This design was run with a modified .lib file in place of the original IHP SG13G2 PDK's. Gate delays, capacitances and power were changed (see the excerpt below), so these are not the results of the original IHP SG13G2. The PDK's .lef, .gds and wire RC files are unchanged.

### config.mk
export PLATFORM = ihp-sg13g2
export DESIGN_NAME = pc_fetch_unit
export DESIGN_NICKNAME = d
export VERILOG_FILES = /design/src/rtl/fetch_pkg.sv /design/src/rtl/fetch_perf_counter.sv /design/src/rtl/pc_fetch_unit.sv
export SDC_FILE = /design/constraint.sdc
export NUM_CORES = 1
export LEC_CHECK = 0
export CAP_MARGIN = 30
export CORE_AREA = 20 20 202 205
export DETAILED_ROUTE_END_ITERATION = 16
export DIE_AREA = 0 0 222 225
export DONT_BUFFER_PORTS = 1
export LIB_FILES = /design/modified/sg13g2_stdcell_typ_1p20V_25C.lib
export MAX_ROUTING_LAYER = Metal4
export PLACE_DENSITY = 0.66
export SETUP_SLACK_MARGIN = 0.15
export SLEW_MARGIN = 30
export SYNTH_ARGS = -nofsm -noshare
export SYNTH_HDL_FRONTEND = slang
export SYNTH_SLANG_ARGS = --single-unit
### constraint.sdc
create_clock -name clk -period 1.1 [get_ports clk]
set_input_delay 0.11 -clock clk [delete_from_list [all_inputs] [get_ports clk]]
set_output_delay 0.11 -clock clk [all_outputs]
set_load 0.02 [all_outputs]
### src/rtl/fetch_pkg.sv
// Shared fetch-stage types and constants: FSM state encoding, widths, default reset PC.
// Used by pc_fetch_unit and its optional stall counter (FETCH_PERF_EN).
package fetch_pkg;

  localparam int PC_W    = 32;
  localparam int INSTR_W = 32;

  localparam logic [PC_W-1:0] RESET_PC_DEFAULT = 32'h0000_0000;

  typedef enum logic [1:0] {
    REQ,
    WAIT,
    HOLD,
    DROP
  } fetch_state_t;

  // Word-address increment; wraps modulo 2^32 by construction.
  function automatic logic [PC_W-1:0] pc_inc(input logic [PC_W-1:0] p);
    return p + 1'b1;
  endfunction

endpackage

### src/rtl/fetch_perf_counter.sv
// Saturating event counter, one-cycle update, cleared only by synchronous reset.
// No backpressure: counts every cycle inc is high until it pins at all-ones.
module fetch_perf_counter #(
  parameter int W = 32
) (
  input  logic         clk,
  input  logic         rst,
  input  logic         inc,
  output logic [W-1:0] count
);

  always_ff @(posedge clk) begin
    if (rst) begin
      count <= '0;
    end else if (inc && (count != '1)) begin
      count <= count + 1'b1;
    end
  end

endmodule

### src/rtl/pc_fetch_unit.sv
// Fetch sequencer: one outstanding imem request, bundle to decode the edge after the response; holds it while if_ready is low.
// Redirect overrides every transition. FETCH_PERF_EN adds the stall_count port (saturating decode-stall counter).
module pc_fetch_unit
  import fetch_pkg::*;
#(
  parameter logic [PC_W-1:0] RESET_PC = RESET_PC_DEFAULT
) (
  input  logic               clk,
  input  logic               rst,
  input  logic               redirect_valid,
  input  logic [PC_W-1:0]    redirect_pc,
  output logic               imem_req_valid,
  output logic [PC_W-1:0]    imem_req_addr,
  input  logic               imem_req_ready,
  input  logic               imem_rsp_valid,
  input  logic [INSTR_W-1:0] imem_rsp_data,
  output logic               if_valid,
  output logic [INSTR_W-1:0] if_instr,
  output logic [PC_W-1:0]    if_pc,
  output logic [PC_W-1:0]    if_npc,
  input  logic               if_ready
`ifdef FETCH_PERF_EN
  ,
  output logic [31:0]        stall_count
`endif
);

  fetch_state_t    state, state_nxt;
  logic [PC_W-1:0] pc, pc_nxt, req_pc;
  logic            req_fire, capture, release_bundle;

  assign imem_req_valid = (state == REQ) && !rst;
  assign imem_req_addr  = pc;
  assign req_fire       = imem_req_valid && imem_req_ready;

  always_ff @(posedge clk) begin
    if (rst) state <= REQ;
    else     state <= state_nxt;
  end

  always_comb begin
    state_nxt      = state;
    pc_nxt         = pc;
    capture        = 1'b0;
    release_bundle = 1'b0;
    case (state)
      REQ:  if (req_fire) begin
              pc_nxt    = pc_inc(pc);
              state_nxt = WAIT;
            end
      WAIT: if (imem_rsp_valid) begin
              capture   = 1'b1;
              state_nxt = HOLD;
            end
      HOLD: if (if_ready) begin
              release_bundle = 1'b1;
              state_nxt      = REQ;
            end
      DROP: if (imem_rsp_valid) state_nxt = REQ;
    endcase

    // A redirect kills whatever is in flight; a request accepted this cycle still owes a response.
    if (redirect_valid) begin
      pc_nxt  = redirect_pc;
      capture = 1'b0;
      case (state)
        REQ:  state_nxt = req_fire ? DROP : REQ;
        WAIT: state_nxt = imem_rsp_valid ? REQ : DROP;
        HOLD: begin
                release_bundle = 1'b1;
                state_nxt      = REQ;
              end
        DROP: state_nxt = imem_rsp_valid ? REQ : DROP;
      endcase
    end
  end

  always_ff @(posedge clk) begin
    if (rst) begin
      pc       <= RESET_PC;
      req_pc   <= '0;
      if_valid <= 1'b0;
      if_instr <= '0;
      if_pc    <= '0;
      if_npc   <= '0;
    end else begin
      pc <= pc_nxt;
      if (req_fire) req_pc <= pc;
      if (capture) begin
        if_valid <= 1'b1;
        if_instr <= imem_rsp_data;
        if_pc    <= req_pc;
        if_npc   <= pc_inc(req_pc);
      end else if (release_bundle) begin
        if_valid <= 1'b0;
      end
    end
  end

`ifdef FETCH_PERF_EN
  fetch_perf_counter #(.W(32)) u_perf (
    .clk   (clk),
    .rst   (rst),
    .inc   (if_valid && !if_ready && !redirect_valid),
    .count (stall_count)
  );
`endif

endmodule

### ihp-sg13g2_excerpts/config.mk
# Some lines of ihp-sg13g2/config.mk
# The design's config.mk overrides what is set with ?=.
export DONT_USE_CELLS += \
sg13g2_lgcp_1 \
sg13g2_sighold \
sg13g2_slgcp_1 \
sg13g2_dfrbp_2
export IO_PLACER_V ?= Metal2
export IO_PLACER_H ?= Metal3
export CORE_MARGIN ?= 17.5
export PLACE_DENSITY ?= 0.65
export MIN_ROUTING_LAYER    ?= Metal2
export MAX_ROUTING_LAYER    ?= Metal5
### ihp-sg13g2_excerpts/tech.lef
# Some lines of ihp-sg13g2/lef/sg13g2_tech.lef
LAYER Metal2
  TYPE ROUTING ;
  DIRECTION VERTICAL ;
  PITCH 0.48 ;
  WIDTH 0.20 ;
END Metal2
LAYER Metal3
  TYPE ROUTING ;
  DIRECTION HORIZONTAL ;
  PITCH 0.42 ;
  WIDTH 0.20 ;
END Metal3
LAYER Metal4
  TYPE ROUTING ;
  DIRECTION VERTICAL ;
  PITCH 0.48 ;
  WIDTH 0.20 ;
END Metal4
LAYER Metal5
  TYPE ROUTING ;
  DIRECTION HORIZONTAL ;
  PITCH 0.42 ;
  WIDTH 0.20 ;
END Metal5
# Some lines of ihp-sg13g2/lef/sg13g2_stdcell.lef
SITE CoreSite
  CLASS CORE ;
  SIZE 0.48 BY 3.78 ;
END CoreSite
### ihp-sg13g2_excerpts/setRC.tcl
# Some lines of ihp-sg13g2/setRC.tcl
# Resistance in kohm and capacitance in pF, per um of wire. Final timing uses extracted values instead.
set_layer_rc -layer Metal2 -resistance 2.53519E-03 -capacitance 1.69121E-04
set_layer_rc -layer Metal3 -resistance 1.54329E-03 -capacitance 1.82832E-04
set_layer_rc -layer Metal4 -resistance 6.31424E-04 -capacitance 1.66454E-04
set_layer_rc -layer Metal5 -resistance 6.84051E-04 -capacitance 8.57431E-05
set_wire_rc -signal -resistance 2.07259E-03 -capacitance 1.73072E-04
set_wire_rc -clock -resistance 2.48603E-03 -capacitance 1.44812E-04
### ihp-sg13g2_excerpts/modified/cells.lib
/* modified .lib: these are not the original PDK's values */
/* Excerpt of the modified library that the flow read. Cells: for some kinds of gate, the type with
   the most instances after synthesis of run 1. Some cells of the worst setup path after layout of
   run 1 are included. Some of that path's arcs have their delay table, with only the index points
   near the path's slews and loads. Where several tables fit an arc's edges, the slowest sets its
   delay; tables that set no delay on this path are left out. Further tables are examples, with
   their first few index points only. Everything else is left out. */
/* /design/modified/sg13g2_stdcell_typ_1p20V_25C.lib (modified) */
library (sg13g2_stdcell_typ_1p20V_25C) {
  delay_model : table_lookup;
  capacitive_load_unit (1,pf);
  leakage_power_unit : "1pW";
  time_unit : "1ns";
  voltage_unit : "1V";
  nom_voltage : 1.2;
  power_lut_template (POWER_7x7ds1) {
    variable_1 : input_transition_time;
    variable_2 : total_output_net_capacitance;
  }
  lu_table_template (TIMING_DELAY_7x7ds1) {
    variable_1 : input_net_transition;
    variable_2 : total_output_net_capacitance;
  }
  power_lut_template (passive_POWER_7x1ds1) {
    variable_1 : input_transition_time;
  }
  cell (sg13g2_a21oi_1) {
    area : 9.072;
    cell_leakage_power : 274.745;
    pin (Y) {
      direction : "output";
      function : "!((A1*A2)+B1)";
      max_capacitance : 0.3;
      timing () {
        related_pin : "A2";
        timing_sense : negative_unate;
        timing_type : combinational;
        cell_fall (TIMING_DELAY_7x7ds1) {
          index_1 ("0.0186, 0.0966");
          index_2 ("0.001, 0.0234");
          values ( \
            "0.0262358, 0.0829458", \
            "0.0435151, 0.10535" \
          );
        }
      }
      internal_power () {
        related_pin : "B1";
        rise_power (POWER_7x7ds1) {
          index_1 ("0.0186, 0.0966, 0.174");
          index_2 ("0.001, 0.0234");
          values ( \
            "0.00191816, 0.00230087", \
            "0.00186732, 0.00208801", \
            "0.00199903, 0.00202253" \
          );
        }
      }
    }
    pin (A1) {
      direction : "input";
      capacitance : 0.00415921;
    }
    pin (A2) {
      direction : "input";
      capacitance : 0.0042083;
    }
    pin (B1) {
      direction : "input";
      capacitance : 0.00397204;
    }
  }
  cell (sg13g2_and2_1) {
    area : 9.072;
    cell_leakage_power : 352.282;
    pin (X) {
      direction : "output";
      function : "(A*B)";
      max_capacitance : 0.3;
      timing () {
        related_pin : "A";
        timing_sense : positive_unate;
        timing_type : combinational;
        cell_rise (TIMING_DELAY_7x7ds1) {
          index_1 ("0.0186, 0.0966, 0.174");
          index_2 ("0.001, 0.0234");
          values ( \
            "0.0503861, 0.102662", \
            "0.0748503, 0.127866", \
            "0.0909044, 0.144548" \
          );
        }
      }
    }
    pin (A) {
      direction : "input";
      capacitance : 0.00244086;
    }
    pin (B) {
      direction : "input";
      capacitance : 0.00243468;
    }
  }
  cell (sg13g2_buf_1) {
    area : 7.2576;
    cell_leakage_power : 204.086;
    pin (X) {
      direction : "output";
      function : "A";
      max_capacitance : 0.3;
      timing () {
        related_pin : "A";
        timing_sense : positive_unate;
        timing_type : combinational;
        cell_rise (TIMING_DELAY_7x7ds1) {
          index_1 ("0.0186, 0.0966");
          index_2 ("0.001, 0.0234");
          values ( \
            "0.05318, 0.123387", \
            "0.0887825, 0.159674" \
          );
        }
      }
    }
    pin (A) {
      direction : "input";
      capacitance : 0.00305558;
    }
  }
  cell (sg13g2_dfrbpq_1) {
    area : 48.9888;
    cell_leakage_power : 1393.71;
    pin (Q) {
      direction : "output";
      function : "IQ";
      max_capacitance : 0.3;
    }
    pin (CLK) {
      direction : "input";
      capacitance : 0.00271429;
      internal_power () {
        rise_power (passive_POWER_7x1ds1) {
          index_1 ("0.0186, 0.0966, 0.174");
          values ( \
            "0.012041, 0.0116199, 0.0116487" \
          );
        }
      }
    }
    pin (D) {
      direction : "input";
      capacitance : 0.00139123;
    }
    pin (RESET_B) {
      direction : "input";
      capacitance : 0.00498493;
    }
    ff (IQ,IQN) {
      clear : "RESET_B'";
      clocked_on : "CLK";
      next_state : "D";
    }
  }
  cell (sg13g2_dfrbpq_2) {
    area : 50.8032;
    pin (Q) {
      direction : "output";
      function : "IQ";
      max_capacitance : 0.6;
      timing () {
        related_pin : "CLK";
        timing_sense : non_unate;
        timing_type : rising_edge;
        cell_fall (TIMING_DELAY_7x7ds1) {
          index_1 ("0.0186, 0.0966");
          index_2 ("0.001, 0.0468");
          values ( \
            "0.150116, 0.206252", \
            "0.183936, 0.240007" \
          );
        }
      }
    }
    pin (CLK) {
      direction : "input";
      capacitance : 0.00272348;
    }
    pin (D) {
      direction : "input";
      capacitance : 0.00139481;
    }
    pin (RESET_B) {
      direction : "input";
      capacitance : 0.00502811;
    }
    ff (IQ,IQN) {
      clear : "RESET_B'";
      clocked_on : "CLK";
      next_state : "D";
    }
  }
  cell (sg13g2_inv_1) {
    area : 5.4432;
    cell_leakage_power : 122.856;
    pin (Y) {
      direction : "output";
      function : "!(A)";
      max_capacitance : 0.3;
      timing () {
        related_pin : "A";
        timing_sense : negative_unate;
        timing_type : combinational;
        cell_rise (TIMING_DELAY_7x7ds1) {
          index_1 ("0.0186, 0.0966, 0.174");
          index_2 ("0.001, 0.0234, 0.039");
          values ( \
            "0.0131614, 0.054334, 0.0820077", \
            "0.0254934, 0.0815226, 0.110299", \
            "0.031654, 0.103059, 0.135192" \
          );
        }
      }
    }
    pin (A) {
      direction : "input";
      capacitance : 0.00341227;
    }
  }
  cell (sg13g2_mux2_1) {
    area : 18.144;
    cell_leakage_power : 500.068;
    pin (X) {
      direction : "output";
      function : "(!S*A0)+(S*A1)";
      max_capacitance : 0.3;
      timing () {
        related_pin : "A0";
        timing_sense : positive_unate;
        timing_type : combinational;
        cell_rise (TIMING_DELAY_7x7ds1) {
          index_1 ("0.0186, 0.0966");
          index_2 ("0.001, 0.0234");
          values ( \
            "0.0583219, 0.110455", \
            "0.0845385, 0.136917" \
          );
        }
      }
    }
    pin (A0) {
      direction : "input";
      capacitance : 0.00311422;
    }
    pin (A1) {
      direction : "input";
      capacitance : 0.00323076;
    }
    pin (S) {
      direction : "input";
      capacitance : 0.00565635;
    }
  }
  cell (sg13g2_nand2_1) {
    area : 7.2576;
    cell_leakage_power : 108.869;
    pin (Y) {
      direction : "output";
      function : "!(A*B)";
      max_capacitance : 0.3;
      internal_power () {
        related_pin : "B";
        rise_power (POWER_7x7ds1) {
          index_1 ("0.0186, 0.0966");
          index_2 ("0.001, 0.0234");
          values ( \
            "0.00186061, 0.00200133", \
            "0.0017151, 0.00187149" \
          );
        }
      }
    }
    pin (A) {
      direction : "input";
      capacitance : 0.00314566;
    }
    pin (B) {
      direction : "input";
      capacitance : 0.00324615;
    }
  }
  cell (sg13g2_nand4_1) {
    area : 10.8864;
    pin (Y) {
      direction : "output";
      function : "!(A*B*C*D)";
      max_capacitance : 0.3;
      timing () {
        related_pin : "A";
        timing_sense : negative_unate;
        timing_type : combinational;
        cell_fall (TIMING_DELAY_7x7ds1) {
          index_1 ("0.0186, 0.0966, 0.174");
          index_2 ("0.001, 0.0234, 0.039");
          values ( \
            "0.0451423, 0.186606, 0.283385", \
            "0.0657942, 0.212906, 0.310047", \
            "0.0803454, 0.239169, 0.336922" \
          );
        }
      }
    }
    pin (A) {
      direction : "input";
      capacitance : 0.00312942;
    }
    pin (B) {
      direction : "input";
      capacitance : 0.00328127;
    }
    pin (C) {
      direction : "input";
      capacitance : 0.00330169;
    }
    pin (D) {
      direction : "input";
      capacitance : 0.00326928;
    }
  }
  cell (sg13g2_nor2_1) {
    area : 7.2576;
    cell_leakage_power : 119.41;
    pin (Y) {
      direction : "output";
      function : "!(A+B)";
      max_capacitance : 0.3;
    }
    pin (A) {
      direction : "input";
      capacitance : 0.00428736;
    }
    pin (B) {
      direction : "input";
      capacitance : 0.00411587;
    }
  }
  cell (sg13g2_nor4_2) {
    area : 21.7728;
    pin (Y) {
      direction : "output";
      function : "!(A+B+C+D)";
      max_capacitance : 0.6;
      timing () {
        related_pin : "D";
        timing_sense : negative_unate;
        timing_type : combinational;
        cell_rise (TIMING_DELAY_7x7ds1) {
          index_1 ("0.0186, 0.0966");
          index_2 ("0.001, 0.0468, 0.078");
          values ( \
            "0.0572846, 0.312721, 0.482655", \
            "0.0796142, 0.336289, 0.50688" \
          );
        }
      }
    }
    pin (A) {
      direction : "input";
      capacitance : 0.00812002;
    }
    pin (B) {
      direction : "input";
      capacitance : 0.0080612;
    }
    pin (C) {
      direction : "input";
      capacitance : 0.0079976;
    }
    pin (D) {
      direction : "input";
      capacitance : 0.0078029;
    }
  }
  cell (sg13g2_o21ai_1) {
    area : 9.072;
    cell_leakage_power : 178.562;
    pin (Y) {
      direction : "output";
      function : "!((A1+A2)*B1)";
      max_capacitance : 0.3;
      timing () {
        related_pin : "A1";
        timing_sense : negative_unate;
        timing_type : combinational;
        cell_rise (TIMING_DELAY_7x7ds1) {
          index_1 ("0.0186, 0.0966, 0.174");
          index_2 ("0.001, 0.0234");
          values ( \
            "0.0655047, 0.219154", \
            "0.0934413, 0.250911", \
            "0.111606, 0.27809" \
          );
        }
      }
    }
    pin (A1) {
      direction : "input";
      capacitance : 0.00421444;
    }
    pin (A2) {
      direction : "input";
      capacitance : 0.00417575;
    }
    pin (B1) {
      direction : "input";
      capacitance : 0.00401204;
    }
  }
  cell (sg13g2_or4_1) {
    area : 14.5152;
    cell_leakage_power : 201.057;
    pin (X) {
      direction : "output";
      function : "(A+B+C+D)";
      max_capacitance : 0.3;
      timing () {
        related_pin : "A";
        timing_sense : positive_unate;
        timing_type : combinational;
        cell_rise (TIMING_DELAY_7x7ds1) {
          index_1 ("0.0186, 0.0966");
          index_2 ("0.001, 0.0234, 0.039");
          values ( \
            "0.0533645, 0.108381, 0.143287", \
            "0.0873977, 0.142293, 0.177211" \
          );
        }
      }
    }
    pin (A) {
      direction : "input";
      capacitance : 0.00261373;
    }
    pin (B) {
      direction : "input";
      capacitance : 0.00252212;
    }
    pin (C) {
      direction : "input";
      capacitance : 0.00248903;
    }
    pin (D) {
      direction : "input";
      capacitance : 0.00240611;
    }
  }
  cell (sg13g2_tiehi) {
    area : 7.2576;
    cell_leakage_power : 84.7765;
    pin (L_HI) {
      direction : "output";
      function : "1";
    }
  }
  cell (sg13g2_xnor2_1) {
    area : 14.5152;
    cell_leakage_power : 410.958;
    pin (Y) {
      direction : "output";
      function : "!(A^B)";
      max_capacitance : 0.3;
      timing () {
        related_pin : "B";
        timing_sense : positive_unate;
        timing_type : combinational;
        when : "A";
        cell_rise (TIMING_DELAY_7x7ds1) {
          index_1 ("0.0966, 0.174");
          index_2 ("0.001, 0.0234");
          values ( \
            "0.0742449, 0.12481", \
            "0.0900425, 0.141269" \
          );
        }
      }
    }
    pin (A) {
      direction : "input";
      capacitance : 0.00764563;
    }
    pin (B) {
      direction : "input";
      capacitance : 0.0069201;
    }
  }
}
Results with the modified .lib:
Use of the excerpt's cells after synthesis of run 1
Instances and area
  nand2_1: count 209, area of all instances 1516.8 um^2
  dfrbpq_1: count 163, area of all instances 7985.2 um^2
  a21oi_1: count 110, area of all instances 997.9 um^2
  o21ai_1: count 79, area of all instances 716.7 um^2
  buf_1: count 41, area of all instances 297.6 um^2
  nor2_1: count 37, area of all instances 268.5 um^2
  xnor2_1: count 35, area of all instances 508.0 um^2
  nand4_1: count 16, area of all instances 174.2 um^2
  and2_1: count 13, area of all instances 117.9 um^2
  inv_1: count 12, area of all instances 65.3 um^2
  mux2_1: count 8, area of all instances 145.2 um^2
  nor4_2: count 5, area of all instances 108.9 um^2
  or4_1: count 2, area of all instances 29.0 um^2
  tiehi: count 1, area of all instances 7.3 um^2
  types not in the excerpt (17): count 156, area of all instances 1710.9 um^2
  total: count 887, area of all instances 14649.4 um^2

Worst setup path after layout of run 1, arc by arc
Extracted parasitics: loads include the wires, and delays are computed at the effective capacitance, not at the whole load.
Start of the path
  path kind: register to register
  clock arrival at the launching flip-flop: 0.4584 ns
Arc by arc
  dfrbpq_2: timing arc CLK -> Q, edges rise -> fall, input wire delay 0.0000 ns, input transition 0.0307 ns, fanout 2, load capacitance 0.0137 pF, arc delay 0.1709 ns, output arrival 0.6292 ns
  nor3_2: timing arc B -> Y, edges fall -> rise, input wire delay 0.0001 ns, input transition 0.0307 ns, fanout 3, load capacitance 0.0173 pF, arc delay 0.1300 ns, output arrival 0.7593 ns
  buf_2: timing arc A -> X, edges rise -> rise, input wire delay 0.0003 ns, input transition 0.1274 ns, fanout 3, load capacitance 0.0233 pF, arc delay 0.1474 ns, output arrival 0.9071 ns
  buf_1: timing arc A -> X, edges rise -> rise, input wire delay 0.0004 ns, input transition 0.0640 ns, fanout 1, load capacitance 0.0041 pF, arc delay 0.0836 ns, output arrival 0.9911 ns
  nand4_1: timing arc A -> Y, edges rise -> fall, input wire delay 0.0000 ns, input transition 0.0299 ns, fanout 2, load capacitance 0.0137 pF, arc delay 0.1285 ns, output arrival 1.1196 ns
  buf_4: timing arc A -> X, edges fall -> fall, input wire delay 0.0002 ns, input transition 0.1411 ns, fanout 8, load capacitance 0.0679 pF, arc delay 0.1726 ns, output arrival 1.2924 ns
  nor4_2: timing arc D -> Y, edges fall -> rise, input wire delay 0.0008 ns, input transition 0.0731 ns, fanout 1, load capacitance 0.0110 pF, arc delay 0.1288 ns, output arrival 1.4221 ns
  xnor2_1: timing arc B -> Y, edges rise -> rise, input wire delay 0.0002 ns, input transition 0.1422 ns, fanout 1, load capacitance 0.0056 pF, arc delay 0.0940 ns, output arrival 1.5163 ns
  a21oi_1: timing arc A2 -> Y, edges rise -> fall, input wire delay 0.0000 ns, input transition 0.0685 ns, fanout 1, load capacitance 0.0043 pF, arc delay 0.0461 ns, output arrival 1.5624 ns
End of the path
  data arrival time: 1.5624 ns
  data required time: 1.4428 ns
  path slack: -0.1196 ns

Results with the modified .lib:
==> results of run 1 <==
[cell type report]
class | count | share of cell area, %
Sequential cell | 163 | 36.22
Multi-Input combinational cell | 637 | 29.62
Timing Repair Buffer | 273 | 21.55
Clock buffer | 55 | 6.986
Tie cell | 163 | 5.340
Inverter | 12 | 0.2948
[logic make-up after synthesis]
kind of cell | count (synthesis)
AOI/OAI and AO/OA | 198
DFF | 163
and+or+nand+nor | 378
muxes | 8
other | 1
buffers and inverters | 86
xor gates and xnor gates | 53
[timing repair]
action                                  in CTS  in global routing
gates resized for setup                    249                 45
setup buffers                               23                 15
endpoints found under the setup margin     181                177
pin swaps                                   75                 27
endpoints found under the hold margin      117                 94
[per-stage QoR]
step	TNS (ns)	setup WS (ns)	hold WS [ns]	std cells
2_1_floorplan	-0.5261	-0.07504	0.1891	1049
5_1_grt	-5.600	-0.2142	-0.3097	1303
6_report	-1.629	-0.1196	-0.2978	1303
3_3_place_gp	-0.9895	-0.1135	0.1912	1135
3_5_place_dp	-1.085	-0.1611	0.1937	1135
4_1_cts	-0.7779	-0.1038	-0.2798	1284
[per-layer routing]
layer	vias to the layer above	track usage [%]	share of wire, %
Metal5	-	-	0
Metal2	3321	22.76	52
Metal1	3808	-	-
Metal3	111	15.71	46
Metal4	0	0.09563	1.8
[placed cells by master (no fill, tap or decap), types with 16 or more instances in the layout]
cell	n
nor2_1	26
nand2_2	92
dfrbpq_1	142
buf_1	87
buf_8	75
o21ai_1	79
dlygate4sd3_1	71
nand4_1	16
buf_2	35
nor3_1	16
xor2_1	18
tiehi	163
xnor2_1	35
nand3_1	26
nand2_1	117
buf_16	51
dfrbpq_2	21
a21oi_1	109
nor4_2	20
[state kept, by name, summed over array words and instances (netlist names)]
signal         count
imem_req_addr     32
state              2
if_pc             32
if_npc            32
if_instr          32
if_valid           1
req_pc            32
[worst max path at each step]
stage          slack [ns]                 to              from  depth (start not counted)
3_3_place_gp        -0.11  imem_req_addr[27]  imem_req_addr[3]                          6
3_5_place_dp        -0.16  imem_req_addr[31]  imem_req_addr[5]                          6
6_report            -0.12  imem_req_addr[14]          state[1]                          8
2_1_floorplan       -0.08  imem_req_addr[23]          state[0]                          7
5_1_grt             -0.21  imem_req_addr[12]          state[1]                          8
4_1_cts             -0.10     imem_req_valid          state[1]                          4
[report_power, final]
| part | internal, mW | switching [mW] |
|---|---|---|
| clock | 3.57 | 2.25 |
| combinational | 0.561 | 0.664 |
| sequential | 9.06 | 0.173 |
| total | 13.2 | 3.09 |
==> flow_metrics.py, run 1 <==
metrics = {
    "timing": {
        "min_period_over_period_pct": 110.9,
        "setup_violations": 25,
        "max_freq_ghz": 0.8199,
        "fin_hold_ws_ns": -0.2978,
        "drv_fanout": 1,
        "hold_viol": 91,
        "rsz0062_at_grt": "true",
        "period_needed_ns": 1.220,
        "final_max_slew_viol_count": 0,
        "tightest_slew_ns": 0.2419,
        "fin_ws_ns": -0.1196,
        "clock_skew_ns": 0.01589,
        "max_slew_margin_pct": 90.35,
    },
    "outcome": {
        "failed_checks": "hold timing, fanout limit, setup timing",
        "outcome": "finished, violations left",
    },
    "min_path": {
        "worstHoldStart": "rst",
        "hp-class": "primary input to flop",
        "hold_end": "imem_req_addr[30]",
        "min_path_cells": 1,
    },
    "flow_run": {
        "drv_cap": 0,
    },
    "die": {
        "design.core.area_mm2": 0.03292,
        "start_util_pct": 44.50,
        "n_tap_cell": 0,
        "fp.dieW_um": 222,
        "chipHeight_um": 225,
        "ioPinCount": 200,
        "rows": 48,
        "dieArea_mm2": 0.04995,
    },
    "critical_path": {
        "crit_arrival_ns": 1.56,
        "reg2reg_from": "state[1]",
        "startpoint_type": "flop",
        "cpLargestDelayFamily": "buffers and inverters",
        "crit_required_ns": 1.44,
        "cp_max_fo": 8,
        "cpPeakStageDelay_ns": 0.17,
        "cp_slowest_cell": "dfrbpq_2",
        "endpoint_kind": "flop",
        "rrSetupSlack_ns": -0.12,
        "crit_chain": "nor3_2 > buf_2 > buf_1 > nand4_1 > buf_4 > nor4_2 > xnor2_1 > a21oi_1",
        "ff2ff_path_depth": 8,
        "crit_type": "flop to flop",
        "timing.critical_path.buf_inv": 3,
        "r2r-end": "imem_req_addr[14]",
    },
    "logic_synthesis": {
        "synth.most_common_cell": "nand2_1",
        "synth.distinct_cells": 31,
        "synth_top_area_share_pct": 54.51,
        "muxShareOfSynthArea_pct": 0.9908,
        "ys.flop_type": "dfrbpq_1",
        "ys_seq_area_share_pct": 54.51,
        "synth.avg_cell_area_um2": 16.52,
        "synth-compound-area-share_pct": 12.48,
        "ys_seq_elements": 163,
        "synth.area.top_cells": "dfrbpq_1 55%, nand2_1 10%, a21oi_1 6.8%, o21ai_1 4.9%, xnor2_1 3.5%",
        "synth_xor_area_share_pct": 5.251,
        "synth-simple-area-share_pct": 21.81,
        "synth_area_mm2": 0.01465,
        "netlist.top_cell.by_area": "dfrbpq_1",
        "synthTopCellsByCount": "209 x nand2_1, 163 x dfrbpq_1, 110 x a21oi_1, 79 x o21ai_1, 41 x buf_1",
        "synthCells": 887,
        "synth_comb_area_leader": "simple AND/OR/NAND/NOR gates",
        "ys_warn_count": 1,
    },
    "finish": {
        "syn_to_final_growth_pct": 51.23,
        "fin_area_mm2": 0.02215,
        "nets": 1369,
        "multi_input_area_mm2": 0.006561,
        "drive_gt1_share_pct": 25.48,
        "regArea_mm2": 0.008023,
        "utilization_pct": 67.30,
        "antennaDiodeCount": 0,
        "nFillCells": 1484,
    },
    "clock_network": {
        "cts_buffers": 49,
        "htree_levels": 5,
        "clockBufferDepth": 3,
        "clock_latency_ns": 0.46,
        "cts_sinks": 163,
        "clkTransAtPathRegs_ns": 0.03,
        "cts_tree": "built",
        "holdBufCountCts": 71,
        "clockRootBuffer": "buf_8",
    },
    "placement": {
        "place_area_mm2": 0.01691,
        "gp_congestion": 0.6690,
        "portBuffers": 0,
        "dp_hpwl_mm": 25.72,
    },
    "detailed_routing": {
        "viasPerCell": 5.556,
        "vias": 7240,
        "drc": 0,
        "routed-wl-metal3_mm": 16.73,
        "drt_wl_total_mm": 36.40,
        "firstDrtPassIters": 4,
        "route.layer.metal2.wl_mm": 19.01,
        "dr_wl_metal4_um": 664,
        "drtAntennaViolNets": 0,
        "routedWlPerCell_um": 27.94,
        "drt-initial-drc-count": 275,
    },
    "grt": {
        "grt_usage_pct": 13.08,
        "overflow": 0,
        "grt_max_degree": 90,
        "grt_pass1_wl_mm": 54.52,
        "antenna_found_initial": 0,
        "grt_pass1_vias": 7501,
    },
    "pwr": {
        "power.density_mw_per_mm2": 734.6,
        "design_power_total_mw": 16.27,
        "vdd_ir_drop_max_mv": 26.92,
        "p_leak_nw": 1475,
    },
}
No activity file was read; power rests on OpenSTA's default activity.
==> run 2, diff against run 1 <==
--- a/config.mk
+++ b/config.mk
@@ -7,12 +7,12 @@
 export LEC_CHECK = 0
 export CAP_MARGIN = 30
 export CORE_AREA = 20 20 202 205
+export CTS_CLUSTER_DIAMETER = 100
 export DETAILED_ROUTE_END_ITERATION = 16
 export DIE_AREA = 0 0 222 225
 export DONT_BUFFER_PORTS = 1
 export LIB_FILES = /design/modified/sg13g2_stdcell_typ_1p20V_25C.lib
 export MAX_ROUTING_LAYER = Metal4
-export PLACE_DENSITY = 0.66
 export SETUP_SLACK_MARGIN = 0.15
 export SLEW_MARGIN = 30
 export SYNTH_ARGS = -nofsm -noshare
Results with the modified .lib:
==> run 2 against run 1 <==
  * The flow still finishes with violations (hold timing, fanout limit, setup timing)
  * Cell count decreased by 0.92%
  * Die area unchanged
  * Register-to-register slack gained 0.06 ns
  * Fmax increased by 5.4%
  * Critical path depth fell by 1
  * Setup slack better by 0.063 ns
  * Critical path type unchanged
  * Clock skew grew 0.023 ns
  * First-iteration DRC count up 31%
  * Routed wire length increased by 2.3%
  * Sequential share of layout area shrank 0.62 points
  * Global-route usage grew 0.25 points
==> flow_metrics.py, run 2 (synthesized netlist as in run 1, its figures left out) <==
metrics = {
    "outcome": {
        "outcome": "finished, violations left",
        "failed_checks": "hold timing, fanout limit, setup timing",
    },
    "detailed_routing": {
        "drt-initial-drc-count": 360,
        "routedWlPerCell_um": 28.85,
        "drt_wl_total_mm": 37.25,
        "drtAntennaViolNets": 0,
        "drc": 0,
        "routed-wl-metal3_mm": 16.68,
        "viasPerCell": 5.613,
        "dr_wl_metal4_um": 803,
        "route.layer.metal2.wl_mm": 19.76,
        "firstDrtPassIters": 4,
        "vias": 7246,
    },
    "clock_network": {
        "cts_sinks": 163,
        "clockRootBuffer": "buf_8",
        "htree_levels": 5,
        "holdBufCountCts": 66,
        "cts_tree": "built",
        "clock_latency_ns": 0.48,
        "cts_buffers": 49,
        "clockBufferDepth": 3,
        "clkTransAtPathRegs_ns": 0.03,
    },
    "die": {
        "rows": 48,
        "dieArea_mm2": 0.04995,
        "start_util_pct": 44.50,
        "ioPinCount": 200,
        "n_tap_cell": 0,
        "fp.dieW_um": 222,
        "design.core.area_mm2": 0.03292,
        "chipHeight_um": 225,
    },
    "critical_path": {
        "startpoint_type": "flop",
        "cp_max_fo": 7,
        "crit_arrival_ns": 1.51,
        "crit_type": "flop to flop",
        "endpoint_kind": "flop",
        "crit_required_ns": 1.45,
    },
    "timing": {
        "max_freq_ghz": 0.8643,
        "drv_fanout": 1,
        "rsz0062_at_grt": "true",
        "tightest_slew_ns": 0.2790,
        "setup_violations": 17,
        "fin_ws_ns": -0.05703,
        "final_max_slew_viol_count": 0,
        "period_needed_ns": 1.157,
        "fin_hold_ws_ns": -0.2673,
        "min_period_over_period_pct": 105.2,
        "clock_skew_ns": 0.03922,
        "hold_viol": 91,
        "max_slew_margin_pct": 88.87,
        "finalSetupTns_ns": -0.2457,
    },
    "pwr": {
        "power.density_mw_per_mm2": 723.4,
        "p_leak_nw": 1468,
        "vdd_ir_drop_max_mv": 19.06,
    },
    "grt": {
        "grt_pass1_wl_mm": 54.97,
        "overflow": 0,
        "grt_max_degree": 90,
        "antenna_found_initial": 0,
        "grt_usage_pct": 13.32,
        "grt_pass1_vias": 7446,
    },
    "finish": {
        "antennaDiodeCount": 0,
        "final_cell_mix": "163 x tiehi, 146 x dfrbpq_1, 125 x nand2_2",
        "fin_area_mm2": 0.02252,
        "nets": 1357,
        "layout_commonest_cell": "tiehi",
        "syn_to_final_growth_pct": 53.72,
        "utilization_pct": 68.40,
        "drive_gt1_share_pct": 29.67,
    },
    "placement": {
        "portBuffers": 0,
        "gp_congestion": 0.6698,
        "place_area_mm2": 0.01698,
        "dp_hpwl_mm": 25.93,
    },
    "min_path": {
        "hp-class": "primary input to flop",
    },
    "flow_run": {
        "drv_cap": 0,
    },
}
-- run 2: changes by cell type in the layout (fill, tap and decap cells not counted), sizes merged --
cell | previous run | this run
buf | 257 | 250
dlygate4sd3 | 71 | 66
-- run 2: metrics by stage --
step	std cells	total power, mW	hold slack (ns)	setup slack, ns
global placement	1136	10.02	0.1915	-0.1104
detailed placement	1136	10.04	0.1941	-0.1229
CTS	1278	16.25	-0.2827	-0.03645
floorplan	1049	9.814	0.1891	-0.07504
finish	1291	16.29	-0.2673	-0.05703
global route	1291	16.76	-0.2559	-0.1058
-- run 2: cell type report --
type                            count  area [um^2]
Multi-Input combinational cell    637         6782
Tie cell                          163         1183
Sequential cell                   163         8016
Timing Repair Buffer              261         4924
Inverter                           12        65.32
Clock buffer                       55         1548
Fill cell                        1427        10400
-- run 2: metal layers --
metal   share of wire (%)  GRT usage (%)  vias to the layer above
Metal1                  -              -                     3780
Metal2                 53          23.84                     3316
Metal5                  0              -                        -
Metal4                2.2        0.06955                        0
Metal3                 45          15.52                      150
-- run 2: final timing paths --
check	from	to	slack, ns	cells past startpoint
setup / recovery	state[1]	imem_req_addr[25]	-0.06	7
hold / removal	rst	imem_req_addr[26]	-0.27	1
setup reg to reg	state[1]	imem_req_addr[25]	-0.06	7
hold reg to reg	req_pc[25]	if_pc[25]	0.24	2
-- run 2: power breakdown --
group | internal (mW) | switching (mW)
registers | 9.06 | 0.168
clock network | 3.57 | 2.22
logic | 0.586 | 0.687
-- run 2: repair_timing --
item                                    in CTS  in global routing
hold endpoints to repair                   110                 91
pin swaps                                   99                 42
setup buffers                               21                 13
endpoints found under the setup margin     181                168
gates resized for setup                    286                 67
-- run 2: critical path, cell delays in order, from the launching register on --
cell and delay [ns]:
dfrbpq_2 0.17, nor3_2 0.15, nand3_1 0.12, buf_4 0.16, buf_1 0.10, nor4_2 0.15
mux2_1 0.15, a21o_1 0.06
==> run 3, diff against run 2 <==
--- a/config.mk
+++ b/config.mk
@@ -13,6 +13,7 @@
 export DONT_BUFFER_PORTS = 1
 export LIB_FILES = /design/modified/sg13g2_stdcell_typ_1p20V_25C.lib
 export MAX_ROUTING_LAYER = Metal4
+export PLACE_DENSITY = 0.62
 export SETUP_SLACK_MARGIN = 0.15
 export SLEW_MARGIN = 30
 export SYNTH_ARGS = -nofsm -noshare
Results with the modified .lib:
==> run 3 against run 2 <==
  * The flow still finishes with violations (hold timing, fanout limit, setup timing)
  * Core utilization fell by 0.63 points
  * Die area is the same
  * Worst hold slack worse by 0.017 ns
  * Critical path type unchanged
  * Largest power group unchanged
==> flow_metrics.py, run 3 (synthesized netlist as in run 1, its figures left out) <==
metrics = {
    "critical_path": {
        "endpoint_kind": "flop",
        "reg2reg_from": "imem_req_addr[12]",
        "crit_required_ns": 1.44,
        "cpLargestDelayFamily": "simple AND/OR/NAND/NOR gates",
        "cp_max_fo": 7,
        "crit_arrival_ns": 1.49,
        "crit_chain": "nand3_1 > or4_2 > buf_2 > nor3_2 > a21oi_1 > a221oi_1",
        "cpPeakStageDelay_ns": 0.29,
        "crit_start": "imem_req_addr[12]",
        "cp.depth": 6,
        "r2r-end": "imem_req_addr[22]",
        "cp_slowest_cell": "or4_2",
        "crit_end": "imem_req_addr[22]",
        "ff2ff_path_depth": 6,
        "rrSetupSlack_ns": -0.05,
        "timing.critical_path.buf_inv": 1,
        "crit_type": "flop to flop",
        "startpoint_type": "flop",
    },
    "detailed_routing": {
        "firstDrtPassIters": 4,
        "route.layer.metal2.wl_mm": 18.92,
        "viasPerCell": 5.462,
        "drtAntennaViolNets": 0,
        "routed-wl-metal3_mm": 16.49,
        "drc": 0,
        "vias": 7052,
        "drt_wl_total_mm": 35.85,
        "drt-initial-drc-count": 267,
        "routed.top_layer": "Metal4",
        "routedWlPerCell_um": 27.77,
        "dr_wl_metal4_um": 433,
    },
    "clock_network": {
        "clock_latency_ns": 0.45,
        "cts_buffers": 49,
        "cts_sinks": 163,
        "cts_tree": "built",
        "htree_levels": 5,
        "clockBufferDepth": 3,
        "clockRootBuffer": "buf_8",
        "clkTransAtPathRegs_ns": 0.03,
    },
    "finish": {
        "layout_commonest_cell": "tiehi",
        "syn_to_final_growth_pct": 52.29,
        "antennaDiodeCount": 0,
        "nFillCells": 1518,
        "final_cell_mix": "163 x tiehi, 142 x dfrbpq_1, 106 x nand2_1",
        "multi_input_area_mm2": 0.006782,
        "regArea_mm2": 0.008023,
        "drive_gt1_share_pct": 29.12,
        "utilization_pct": 67.77,
        "fin_cells": 1291,
        "nets": 1357,
        "fin_area_mm2": 0.02231,
    },
    "timing": {
        "tightest_slew_ns": 0.2696,
        "clock_skew_ns": 0.008077,
        "period_needed_ns": 1.155,
        "setup_violations": 18,
        "fin_hold_ws_ns": -0.2843,
        "final_max_slew_viol_count": 0,
        "rsz0062_at_grt": "true",
        "fin_ws_ns": -0.05499,
        "min_period_over_period_pct": 105.0,
        "max_freq_ghz": 0.8658,
        "hold_viol": 91,
        "max_slew_margin_pct": 89.25,
        "drv_fanout": 1,
        "finalSetupTns_ns": -0.5271,
    },
    "grt": {
        "grt_max_degree": 90,
        "overflow": 0,
        "antenna_found_initial": 0,
        "grt_pass1_vias": 7406,
        "grt_usage_pct": 12.85,
        "grt_pass1_wl_mm": 53.39,
    },
    "placement": {
        "dp_hpwl_mm": 25.45,
        "gp_congestion": 0.6823,
        "portBuffers": 0,
        "place_area_mm2": 0.01691,
        "place_ws_ns": -0.1021,
        "placedCellCount": 1136,
    },
    "die": {
        "design.core.area_mm2": 0.03292,
        "n_tap_cell": 0,
        "ioPinCount": 200,
        "chipHeight_um": 225,
        "fp.dieW_um": 222,
        "rows": 48,
        "start_util_pct": 44.50,
        "dieArea_mm2": 0.04995,
    },
    "min_path": {
        "hp-class": "primary input to flop",
    },
    "pwr": {
        "p_leak_nw": 1461,
        "design_power_total_mw": 16.25,
        "power.density_mw_per_mm2": 728.2,
        "vdd_ir_drop_max_mv": 26.80,
    },
    "outcome": {
        "failed_checks": "hold timing, fanout limit, setup timing",
        "outcome": "finished, violations left",
    },
    "flow_run": {
        "drv_cap": 0,
    },
}
run 3: worst min-delay path by stage:
stage / start / end / slack (ns) / cells past startpoint
floorplan: imem_rsp_data[0] / if_instr[0] / 0.19 / 2
finish: rst / imem_req_addr[22] / -0.28 / 1
global route: redirect_pc[22] / imem_req_addr[22] / -0.29 / 2
detailed placement: imem_rsp_data[3] / if_instr[3] / 0.19 / 2
global placement: imem_rsp_data[5] / if_instr[5] / 0.19 / 2
CTS: redirect_valid / imem_req_addr[22] / -0.28 / 1
run 3: power by group:
group          total [mW]  switching (mW)  internal, mW
registers            9.23           0.167          9.06
clock network        5.77            2.21          3.56
logic                1.25           0.668         0.579
total                16.2            3.04          13.2
run 3: worst register-to-register path, stage delays in order (launching register included):
cell and delay, ns:
dfrbpq_1 0.19, nand3_1 0.10, or4_2 0.29, buf_2 0.13, nor3_2 0.17, a21oi_1 0.07, a221oi_1 0.08
run 3: area by class of cell:
type / count / area share, %
tie: 163 / 5.303
sequential: 163 / 35.96
clock buffer: 55 / 6.937
timing repair buffer: 261 / 21.10
inverter: 12 / 0.2928
multi-input combinational: 637 / 30.40
run 3: routing by layer:
metal   GRT usage [%]  vias to the layer above
Metal1              -                     3784
Metal2          22.12                     3194
Metal3          15.59                       74
Metal4         0.1478                        0
Metal5              -                        -
run 3: timing repair:
| action | CTS | global route |
|---|---|---|
| pin swaps | 88 | 48 |
| setup buffers | 16 | 15 |
| endpoints found under the hold margin | 112 | 91 |
| hold buffers | 65 | 4 |
| endpoints found under the setup margin | 160 | 183 |
| gates resized for setup | 239 | 124 |
| gates cloned | 0 | 0 |
